[src/rtl/serial_addsub_nbit_pkg.sv]
// Shared types for the serial add/subtract unit.
package serial_addsub_pkg;

    typedef enum logic [1:0] {
        IDLE = 2'd0,
        RUN  = 2'd1,
        DONE = 2'd2
    } state_t;

    // Encodings of the select input
    localparam logic ADD = 1'b0;
    localparam logic SUB = 1'b1;

endpackage

[src/rtl/serial_addsub_nbit_if.sv]
// Request/result bundle between the operand registers and the serial add/sub unit.
interface serial_addsub_nbit_if #(
    parameter int WIDTH = 8
);
    logic             start;
    logic             select;
    logic [WIDTH-1:0] A;
    logic [WIDTH-1:0] B;
    logic             Cin;
    logic             busy;
    logic             done;
    logic [WIDTH-1:0] Sum;
    logic             Cout;
    logic             Overflow;

    // Requester side: issues operations, observes results
    modport master (
        output start, select, A, B, Cin,
        input  busy, done, Sum, Cout, Overflow
    );

    // Unit side: accepts operations, produces results
    modport slave (
        input  start, select, A, B, Cin,
        output busy, done, Sum, Cout, Overflow
    );
endinterface

[src/rtl/serial_addsub_nbit_adder_digit.sv]
// One DIGIT-bit ripple-carry slice; the only arithmetic in the unit.
module adder_digit #(
    parameter int DIGIT = 2
) (
    input  logic [DIGIT-1:0] a,
    input  logic [DIGIT-1:0] b,
    input  logic             cin,
    output logic [DIGIT-1:0] sum,
    output logic             cout,
    output logic             c_msb
);
    logic [DIGIT:0] c;

    // Ripple the carry through the slice; c_msb is the carry entering the top bit
    always_comb begin
        c    = '0;
        sum  = '0;
        c[0] = cin;
        for (int i = 0; i < DIGIT; i++) begin
            sum[i]   = a[i] ^ b[i] ^ c[i];
            c[i+1]   = (a[i] & b[i]) | (a[i] & c[i]) | (b[i] & c[i]);
        end
        cout  = c[DIGIT];
        c_msb = c[DIGIT-1];
    end
endmodule

[src/rtl/serial_addsub_nbit.sv]
// Multi-cycle add/subtract: WIDTH-bit operands consumed DIGIT bits per clock
// through a single shared slice, with start/busy/done handshake.
module serial_addsub_nbit
    import serial_addsub_pkg::*;
#(
    parameter int WIDTH = 8,
    parameter int DIGIT = 2
) (
    input  logic clk,
    input  logic reset_n,
    serial_addsub_nbit_if.slave bus
);
    localparam int N  = WIDTH / DIGIT;
    localparam int CW = (N > 1) ? $clog2(N) : 1;

    state_t           state_q, state_d;
    logic [WIDTH-1:0] opa_q, opb_q, res_q, res_d;
    logic [WIDTH-1:0] sum_q;
    logic             carry_q, cout_q, ovf_q;
    logic [CW-1:0]    cnt_q;
    logic [DIGIT-1:0] slice_sum;
    logic             slice_cout, slice_cmsb;
    logic             load, last;

    adder_digit #(.DIGIT(DIGIT)) u_digit (
        .a     (opa_q[DIGIT-1:0]),
        .b     (opb_q[DIGIT-1:0]),
        .cin   (carry_q),
        .sum   (slice_sum),
        .cout  (slice_cout),
        .c_msb (slice_cmsb)
    );

    // New slice bits enter at the top, so after N steps digit 0 sits at the LSB
    generate
        if (DIGIT == WIDTH) begin : g_single
            assign res_d = slice_sum;
        end else begin : g_shift
            assign res_d = {slice_sum, res_q[WIDTH-1:DIGIT]};
        end
    endgenerate

    // start is only honoured outside RUN; DONE->RUN gives back-to-back issue
    assign load = bus.start && (state_q != RUN);
    assign last = (cnt_q == CW'(N - 1));

    // State register
    always_ff @(posedge clk or negedge reset_n) begin
        if (!reset_n) state_q <= IDLE;
        else          state_q <= state_d;
    end

    // Next-state logic
    always_comb begin
        state_d = state_q;
        case (state_q)
            IDLE:    if (bus.start) state_d = RUN;
            RUN:     if (last)      state_d = DONE;
            DONE:    state_d = bus.start ? RUN : IDLE;
            default: state_d = IDLE;
        endcase
    end

    // Handshake outputs decoded from the state register
    always_comb begin
        bus.busy = (state_q == RUN);
        bus.done = (state_q == DONE);
    end

    // Operand/result shift registers, carry and digit counter
    always_ff @(posedge clk or negedge reset_n) begin
        if (!reset_n) begin
            opa_q   <= '0;
            opb_q   <= '0;
            res_q   <= '0;
            carry_q <= 1'b0;
            cnt_q   <= '0;
        end else if (load) begin
            // Subtract as A + ~B + ~Cin
            opa_q   <= bus.A;
            opb_q   <= bus.B ^ {WIDTH{bus.select == SUB}};
            carry_q <= bus.Cin ^ (bus.select == SUB);
            cnt_q   <= '0;
        end else if (state_q == RUN) begin
            opa_q   <= opa_q >> DIGIT;
            opb_q   <= opb_q >> DIGIT;
            res_q   <= res_d;
            carry_q <= slice_cout;
            cnt_q   <= cnt_q + 1'b1;
        end
    end

    // Visible results update only on the final digit, never mid-operation
    always_ff @(posedge clk or negedge reset_n) begin
        if (!reset_n) begin
            sum_q  <= '0;
            cout_q <= 1'b0;
            ovf_q  <= 1'b0;
        end else if (state_q == RUN && last) begin
            sum_q  <= res_d;
            cout_q <= slice_cout;
            ovf_q  <= slice_cmsb ^ slice_cout;
        end
    end

    assign bus.Sum      = sum_q;
    assign bus.Cout     = cout_q;
    assign bus.Overflow = ovf_q;
endmodule

[src/flat_wrapper.sv]
// flat-port wrapper written by rule: the top's interface ports become plain ports
module serial_addsub_nbit_flat import serial_addsub_pkg::*;
#(
    parameter int WIDTH = 8,
    parameter int DIGIT = 2
)
  (clk, reset_n, bus_start, bus_select, bus_A, bus_B, bus_Cin, bus_busy, bus_done, bus_Sum, bus_Cout, bus_Overflow);
  serial_addsub_nbit_if #(.WIDTH(WIDTH)) bus_i ();
  input  logic clk;
  input  logic reset_n;
  input wire logic [$bits(bus_i.start)-1:0] bus_start;
  input wire logic [$bits(bus_i.select)-1:0] bus_select;
  input wire logic [$bits(bus_i.A)-1:0] bus_A;
  input wire logic [$bits(bus_i.B)-1:0] bus_B;
  input wire logic [$bits(bus_i.Cin)-1:0] bus_Cin;
  output wire logic [$bits(bus_i.busy)-1:0] bus_busy;
  output wire logic [$bits(bus_i.done)-1:0] bus_done;
  output wire logic [$bits(bus_i.Sum)-1:0] bus_Sum;
  output wire logic [$bits(bus_i.Cout)-1:0] bus_Cout;
  output wire logic [$bits(bus_i.Overflow)-1:0] bus_Overflow;
  assign bus_i.start = bus_start;
  assign bus_i.select = bus_select;
  assign bus_i.A = bus_A;
  assign bus_i.B = bus_B;
  assign bus_i.Cin = bus_Cin;
  assign bus_busy = bus_i.busy;
  assign bus_done = bus_i.done;
  assign bus_Sum = bus_i.Sum;
  assign bus_Cout = bus_i.Cout;
  assign bus_Overflow = bus_i.Overflow;
  serial_addsub_nbit #(.WIDTH(WIDTH), .DIGIT(DIGIT)) u_core (.clk(clk), .reset_n(reset_n), .bus(bus_i));
endmodule
[config.mk]
export PLATFORM = asap7
export DESIGN_NAME = serial_addsub_nbit_flat
export DESIGN_NICKNAME = d
export VERILOG_FILES = /design/src/rtl/serial_addsub_nbit_pkg.sv /design/src/rtl/serial_addsub_nbit_if.sv /design/src/rtl/serial_addsub_nbit_adder_digit.sv /design/src/rtl/serial_addsub_nbit.sv /design/src/flat_wrapper.sv
export SDC_FILE = /design/constraint.sdc
export NUM_CORES = 1
export LEC_CHECK = 0
export ABC_AREA = 1
export BUFFER_PORTS_ARGS = -buffer_cell BUFx2_ASAP7_75t_R
export CELL_PAD_IN_SITES_DETAIL_PLACEMENT = 1
export CELL_PAD_IN_SITES_GLOBAL_PLACEMENT = 2
export CORE_MARGIN = 1.5
export CORE_UTILIZATION = 35
export CORNER = WC
export CTS_CLUSTER_DIAMETER = 10
export DETAILED_ROUTE_END_ITERATION = 10
export PLACE_DENSITY_LB_ADDON = 0.2
export SKIP_LAST_GASP = 1
export SLEW_MARGIN = 40
export SYNTH_ARGS = -nofsm -noshare
export SYNTH_HDL_FRONTEND = slang
export SYNTH_HIERARCHICAL = 1
export SYNTH_MINIMUM_KEEP_SIZE = 0
export SYNTH_SLANG_ARGS = --single-unit
[constraint.sdc]
# times in ps, capacitances in fF
create_clock -name clk -period 1045 [get_ports clk]
set_input_delay 0 -clock clk [delete_from_list [all_inputs] [get_ports clk]]
set_output_delay 0 -clock clk [all_outputs]
set_load 10 [all_outputs]
==> qor.csv, run 1 <==
stage,metric,value,unit
status,outcome,completed,
floorplan,io pins,33,
clocking,# hold bufs at CTS,53,
worst_setup_path,crit path launch type,flip-flop,
finish,"most common cell after layout, fill and taps aside",BUFx2,
finish,share of post-route cells with drive strength above 1,35.82,%
synthesis,synthesized area,30.52,um2
timing,crit share post-route,53.21,%
routing,Pre-antenna DRT Iters,2,
power_and_ir_drop,total power divided by cell area,4470,nW/um2
floorplan,total die area,152.2,um2
timing,final setup TNS,0,ps
routing,Starting DRT DRC Count,54,
worst_setup_path,Worst setup EP type,output pin,
synthesis,XOR/XNOR share of the synthesized area,5.781,%
placement,routability congestion estimate,0.4962,
floorplan,Die Wd,12.34,um
clocking,CTS tree,built,
finish,Finished Cell Area,40.68,um2
routing,DR WL/cell,1.462,um
routing,Routed Antenna Nets,0,
power_and_ir_drop,Worst VDD drop,1.138,mV
floorplan,die span in y,12.34,um
finish,Nets,357,
synthesis,compound-cell area share of the yosys netlist,10.13,%
floorplan,Initial Utilization,35.79,%
worst_setup_path,Setup CP Type,flip-flop to output pin,
synthesis,"flops & latches, synth",37,
synthesis,YS warnings,34,
synthesis,synth top area cells,"DFFASRHQNx1 46%, NAND2x1 12%, NAND3x1 12%",
synthesis,main combinational cell family by area after synthesis,simple AND/OR/NAND/NOR gates,
global_route,vias in the first global route,2069,
timing,RSZ-0062 raised after global routing,no,
synthesis,post-synthesis simple-gate area fraction,26.95,%
worst_setup_path,CP max FO,19,
global_route,Tot GR Track Use,5.019,%
synthesis,adder-cell share of the synthesized area,1.338,%
synthesis,Yosys top cell by area,DFFASRHQNx1,
finish,register area,14.03,um2
timing,"Slew Viols, Final",0,
global_route,largest net degree at the start of global routing,30,
routing,Post-route DRC,0,
clocking,clock buffer depth,2,
clocking,Post-CTS Setup Inserts,0,
routing,via/cell ratio,5.025,
synthesis,mean post-synth cell area,0.1481,um2
synthesis,sequential area share after synthesis,45.96,%
finish,most frequent cells in the layout,"95 x BUFx2, 43 x NAND2x1, 39 x INVx1, 37 x DFFASRHQNx1, 37 x TIEHIx1",
timing,Final Hold Viols,0,
timing,final setup skew,7.337,ps
clocking,H-tree depth,2,
finish,Final Util,47.71,%
routing,vias post-DR,2025,
clocking,CTS buffer count,5,
global_route,Congestion Overflow GR,0,
power_and_ir_drop,Power Total,181.8,uW
placement,port buffer count,32,
finish,fill count,599,
finish,area grow syn2layout,33.30,%
min_path,Hold Crit Class,primary input to flip-flop,
placement,Placed Area,36.23,um2
timing,Final Setup Violations,0,
worst_setup_path,WP data required,1045,ps
clocking,clk sinks,37,
synthesis,Mapped Cells,206,
finish,Multi-input gate area,13.49,um2
synthesis,Yosys cell types,21,
power_and_ir_drop,Leak,346.4,nW
run,max cap viols,0,
clocking,CTS root buffer,BUFx2,
clocking,clock network latency to the later pin of the worst-skew pair,78,ps
global_route,first-pass GRT wire length,972,um
timing,min cycle time layout,556.1,ps
floorplan,site row count,34,
finish,Antenna Cells,0,
timing,FMAX,1798,MHz
timing,worst slew pin tran,179.2,ps
clocking,post-CTS sizing,0,
clocking,"Clk pin slew, worst setup/hold paths",51,ps
routing,WL final,589,um
floorplan,core area,85.26,um2
placement,DP HPWL,405.8,um
synthesis,Yosys top cell area share,45.96,%
timing,Worst slew margin,44.01,%
worst_setup_path,Critical Path AT,556,ps
[cells by family after synthesis]
family | after synthesis
simple gates | 75
flops | 37
fa+ha+maj | 2
compound gates | 27
other cells | 1
xor+xnor | 11
buf+inv | 53
[routing by layer]
metal,vias up,GRT usage [%],share of wire (%),routed length [um]
M1,832,-,-,-
M2,1116,9.594,37,218
M3,56,10.99,53,311
M4,21,2.080,5.8,34
M5,0,1.680,4.1,24
M6,0,0,0,0
M7,-,0,0,0
[power breakdown]
| group | internal, mW | total, mW | leakage [nW] | switching (mW) |
|---|---|---|---|---|
| Combinational | 0.0369 | 0.106 | 258 | 0.0685 |
| Sequential | 0.0505 | 0.0598 | 80.9 | 0.00923 |
| Clock | 0.00599 | 0.0164 | 7.54 | 0.0104 |
| Total | 0.0934 | 0.182 | 346 | 0.0881 |
[state kept, by name, summed over array words and instances, names as in the netlist]
| name | count |
|---|---|
| u_core/cnt_q | 2 |
| u_core/res_q | 6 |
| u_core/opb_q | 8 |
| u_core/opa_q | 8 |
| u_core/carry_q | 1 |
| u_core/bus.Cout | 1 |
| u_core/bus.Overflow | 1 |
| u_core/bus.Sum | 8 |
| u_core/state_q | 2 |
[cell usage after synthesis]
library cell,count
FAx1,2
TIEHIx1,1
NOR2x1,9
NAND3x1,22
OAI21x1,13
INVx2,1
NAND2x1,43
NAND2x2,1
BUFx2,2
XNOR2x2,3
AO21x1,6
DFFASRHQNx1,37
AOI21x1,2
OA21x2,1
BUFx3,2
OAI22x1,4
XOR2x2,8
BUFx6f,3
INVx1,39
AO22x1,1
INVx3,6
[layout make-up]
class,count,share of cell area (%)
tie,37,3.978
sequential,37,34.48
timing repair buffer,92,16.67
inverter,46,5.412
multi-input combinational,115,33.15
clock buffer,8,1.434
tap,68,4.875
[worst paths after layout]
path	startpoint	end	slack [ps]	depth (start not counted)
min in group asynchronous	reset_n	u_core/opb_q[7]	6	5
setup reg to reg	u_core/state_q[1]	u_core/bus.Cout	543	6
hold reg to reg	u_core/bus.Sum[5]	u_core/bus.Sum[5]	81	1
setup / recovery	u_core/state_q[1]	bus_busy	489	4
hold / removal	bus_Cin	u_core/carry_q	4	5
max in group asynchronous	reset_n	u_core/bus.Sum[5]	974	5
[stage by stage]
step           hold WS (ps)  worst slack, ps  std cells
2_1_floorplan        -28.25            685.8        242
3_3_place_gp          7.117            555.1        338
3_5_place_dp          7.821            552.6        342
4_1_cts               3.544            488.8        403
5_1_grt               2.084            464.3        403
6_report              4.224            488.9        403
[critical path, cell delays in order (launching register included)]
cell         delay [ps]
DFFASRHQNx1         133
INVx2                29
NOR2x1               84
BUFx2               128
BUFx2                93
(Power assumes the default switching activity.)
==> inputs of run 2 (changes only) <==
==> constraint.sdc (replaced) <==
# times in ps, capacitances in fF
create_clock -name clk -period 570 [get_ports clk]
set_input_delay 0 -clock clk [delete_from_list [all_inputs] [get_ports clk]]
set_output_delay 0 -clock clk [all_outputs]
set_load 10 [all_outputs]
==> run 2 against run 1 <==
Net effect: via count is 2.3% higher; power is 87% higher; global-route usage hardly changed; first-iteration DRC count is 46% lower; sequential power is 82% higher; die area stayed put; count of clock-buffer cells in the layout is 1 lower; combinational power is 87% higher; critical path depth stayed put; non-clock buffer count is 5 higher; routed wire length is 4.1% lower; critical path type unchanged.
==> qor.csv, run 2 (synthesis gave the netlist of run 1 again) <==
stage,metric,value,unit,change
global_route,Tot GR Track Use,4.982,%,-0.037 points
timing,min cycle time layout,463.2,ps,
timing,worst slew pin tran,156.7,ps,-22.43 ps
worst_setup_path,worst r2r dst,u_core/carry_q,,
clocking,CTS buffer count,5,,unchanged
power_and_ir_drop,total power divided by cell area,8246,nW/um2,+84%
timing,FMAX,2159,MHz,
placement,Placed Cells,343,,+0.29%
worst_setup_path,slowest cell on the critical path,DFFASRHQNx1,,
timing,Final Hold Viols,0,,unchanged
finish,Antenna Cells,0,,unchanged
floorplan,io pins,33,,unchanged
routing,DRT M2 WL,205,um,-6.0%
power_and_ir_drop,sequential power share,32.1,%,-0.8 points
power_and_ir_drop,NetSw,163.1,uW,+85%
routing,M4 wire length,36,um,+5.9%
timing,Min Hold Slack,3.049,ps,-1.175 ps
timing,final setup TNS,0,ps,unchanged
clocking,clock buffer depth,2,,unchanged
routing,routed wl M3,299,um,-3.9%
timing,"Slew Viols, Final",0,,unchanged
worst_setup_path,crit path launch type,flip-flop,,
finish,share of post-route cells with drive strength above 1,36.76,%,+0.94 points
floorplan,Initial Utilization,35.79,%,unchanged
worst_setup_path,Critical Path AT,463,ps,-93 ps
worst_setup_path,WP data required,570,ps,-475 ps
placement,DP HPWL,388.6,um,-4.2%
timing,RSZ-0062 raised after global routing,no,,
finish,fill count,593,,-1.0%
power_and_ir_drop,Power Total,340.7,uW,+87%
power_and_ir_drop,clock share of power,9.7,%,+0.7 points
timing,final setup skew,8.342,ps,+1.005 ps
timing,Worst slew margin,51.02,%,+7.0 points
worst_setup_path,Worst Path Buf+Inv,3,,unchanged
worst_setup_path,crit-path leading delay family,buffers and inverters,,
global_route,Congestion Overflow GR,0,,unchanged
min_path,Hold Crit Class,primary input to async pin,,
global_route,first-pass GRT wire length,978,um,+0.62%
placement,Placed Area,36.38,um2,+0.40%
floorplan,die span in y,12.34,um,unchanged
floorplan,site row count,34,,unchanged
power_and_ir_drop,Worst VDD drop,2.624,mV,+130%
placement,Post-Place Setup Slack,162.6,ps,-390.0 ps
finish,"most common cell after layout, fill and taps aside",BUFx2,,
worst_setup_path,Worst setup EP type,output pin,,
run,max cap viols,0,,unchanged
placement,port buffer count,32,,unchanged
worst_setup_path,Max stage delay on crit path,131,ps,about the same
clocking,CTS tree,built,,
worst_setup_path,CP Cell Sequence,INVx2 -> NOR2x1 -> BUFx2 -> BUFx2,,
timing,Setup WS post-layout,106.8,ps,-382.1 ps
clocking,clock network latency to the later pin of the worst-skew pair,79,ps,about the same
finish,Nets,362,,+1.4%
clocking,clk sinks,37,,unchanged
routing,WL final,565,um,-4.1%
global_route,vias in the first global route,2171,,+4.9%
worst_setup_path,Setup CP Type,flip-flop to output pin,,
worst_setup_path,R2R setup slack,155,ps,-389 ps
routing,Starting DRT DRC Count,29,,-46%
finish,post-route insts no fill,408,,+1.2%
power_and_ir_drop,Comb pwr share,58.2,%,about the same
routing,DR WL/cell,1.385,um,-5.3%
finish,Final Util,48.46,%,+0.75 points
routing,Post-route DRC,0,,unchanged
power_and_ir_drop,Sw Share,47.87,%,-0.57 points
worst_setup_path,Worst R2R Start,u_core/state_q[0],,
clocking,"Clk pin slew, worst setup/hold paths",54,ps,+3 ps
timing,crit share post-route,81.26,%,
placement,routability congestion estimate,0.5043,,+1.6%
floorplan,total die area,152.2,um2,unchanged
finish,Finished Cell Area,41.32,um2,+1.6%
timing,Final Setup Violations,0,,unchanged
worst_setup_path,CP max FO,16,,-3
floorplan,core area,85.26,um2,unchanged
power_and_ir_drop,cell-internal power,177.3,uW,+90%
floorplan,Die Wd,12.34,um,unchanged
clocking,# hold bufs at CTS,54,,+1.9%
finish,area grow syn2layout,35.40,%,
routing,Pre-antenna DRT Iters,3,,+1
clocking,H-tree depth,2,,unchanged
worst_setup_path,worst reg2reg path depth,7,,+1
power_and_ir_drop,Leak,361.5,nW,+4.4%
routing,via/cell ratio,5.076,,+1.0%
finish,most frequent cells in the layout,"94 x BUFx2, 43 x NAND2x1, 39 x INVx1, 37 x DFFASRHQNx1, 37 x TIEHIx1",,
clocking,Post-CTS Setup Inserts,0,,unchanged
status,outcome,completed,,
routing,vias post-DR,2071,,+2.3%
global_route,largest net degree at the start of global routing,38,,+27%
routing,Routed Antenna Nets,0,,unchanged
worst_setup_path,CP dominant cell by count,BUFx2,,
clocking,CTS root buffer,BUFx2,,
## run 2: changes by cell type in the layout (fill, tap and decap cells not counted)
cell and change:
BUFx3 +2, BUFx6f +2, BUFx2 -1, BUFx8 +1, INVx3 +1
## run 2: worst reg2reg max path: stages, from the launching register on
cell	delay [ps]
DFFASRHQNx1	123
INVx3	30
AOI21x1	43
BUFx3	50
BUFx3	39
BUFx2	51
NAND2x1	24
NAND3x1	24
## run 2: power groups by stage
stage / Clock, mW / Combinational (mW) / Sequential, mW
6_report: 0.0332 / 0.198 / 0.109
5_1_grt: 0.0359 / 0.210 / 0.111
4_1_cts: 0.0344 / 0.199 / 0.110
3_5_place_dp: 0 / 0.190 / 0.112
3_3_place_gp: 0 / 0.185 / 0.111
2_1_floorplan: 0 / 0.166 / 0.109
## run 2: worst max path at each step
stage,from,to,slack [ps],cells after the start
after global placement,u_core/state_q[0],u_core/opa_q[5],172,5
final,u_core/state_q[1],bus_busy,107,4
after global routing,u_core/state_q[1],bus_busy,79,4
after CTS,u_core/state_q[1],bus_busy,97,4
after floorplan,u_core/opb_q[0],u_core/bus.Sum[7],211,7
after detailed placement,u_core/state_q[0],u_core/carry_q,163,5
## run 2: layer usage
layer / global-route usage, % / part of all wire, %
M7: 0 / 0
M6: 0 / 0
M5: 1.734 / 4.2
M4: 2.159 / 6.4
M3: 10.95 / 53
M2: 9.330 / 36
## run 2: area by class of cell
type                    count  area, um2  area share [%]
clock buffers               7     0.6124           1.482
repair buffers             97      7.319           17.71
flip-flops and latches     37      14.03           33.95
multi-input cells         115      13.49           32.64
inverters                  46      2.202           5.328
tie cells                  37      1.618           3.917
well taps                  68      1.983           4.799
clock inverters             1    0.07290          0.1764
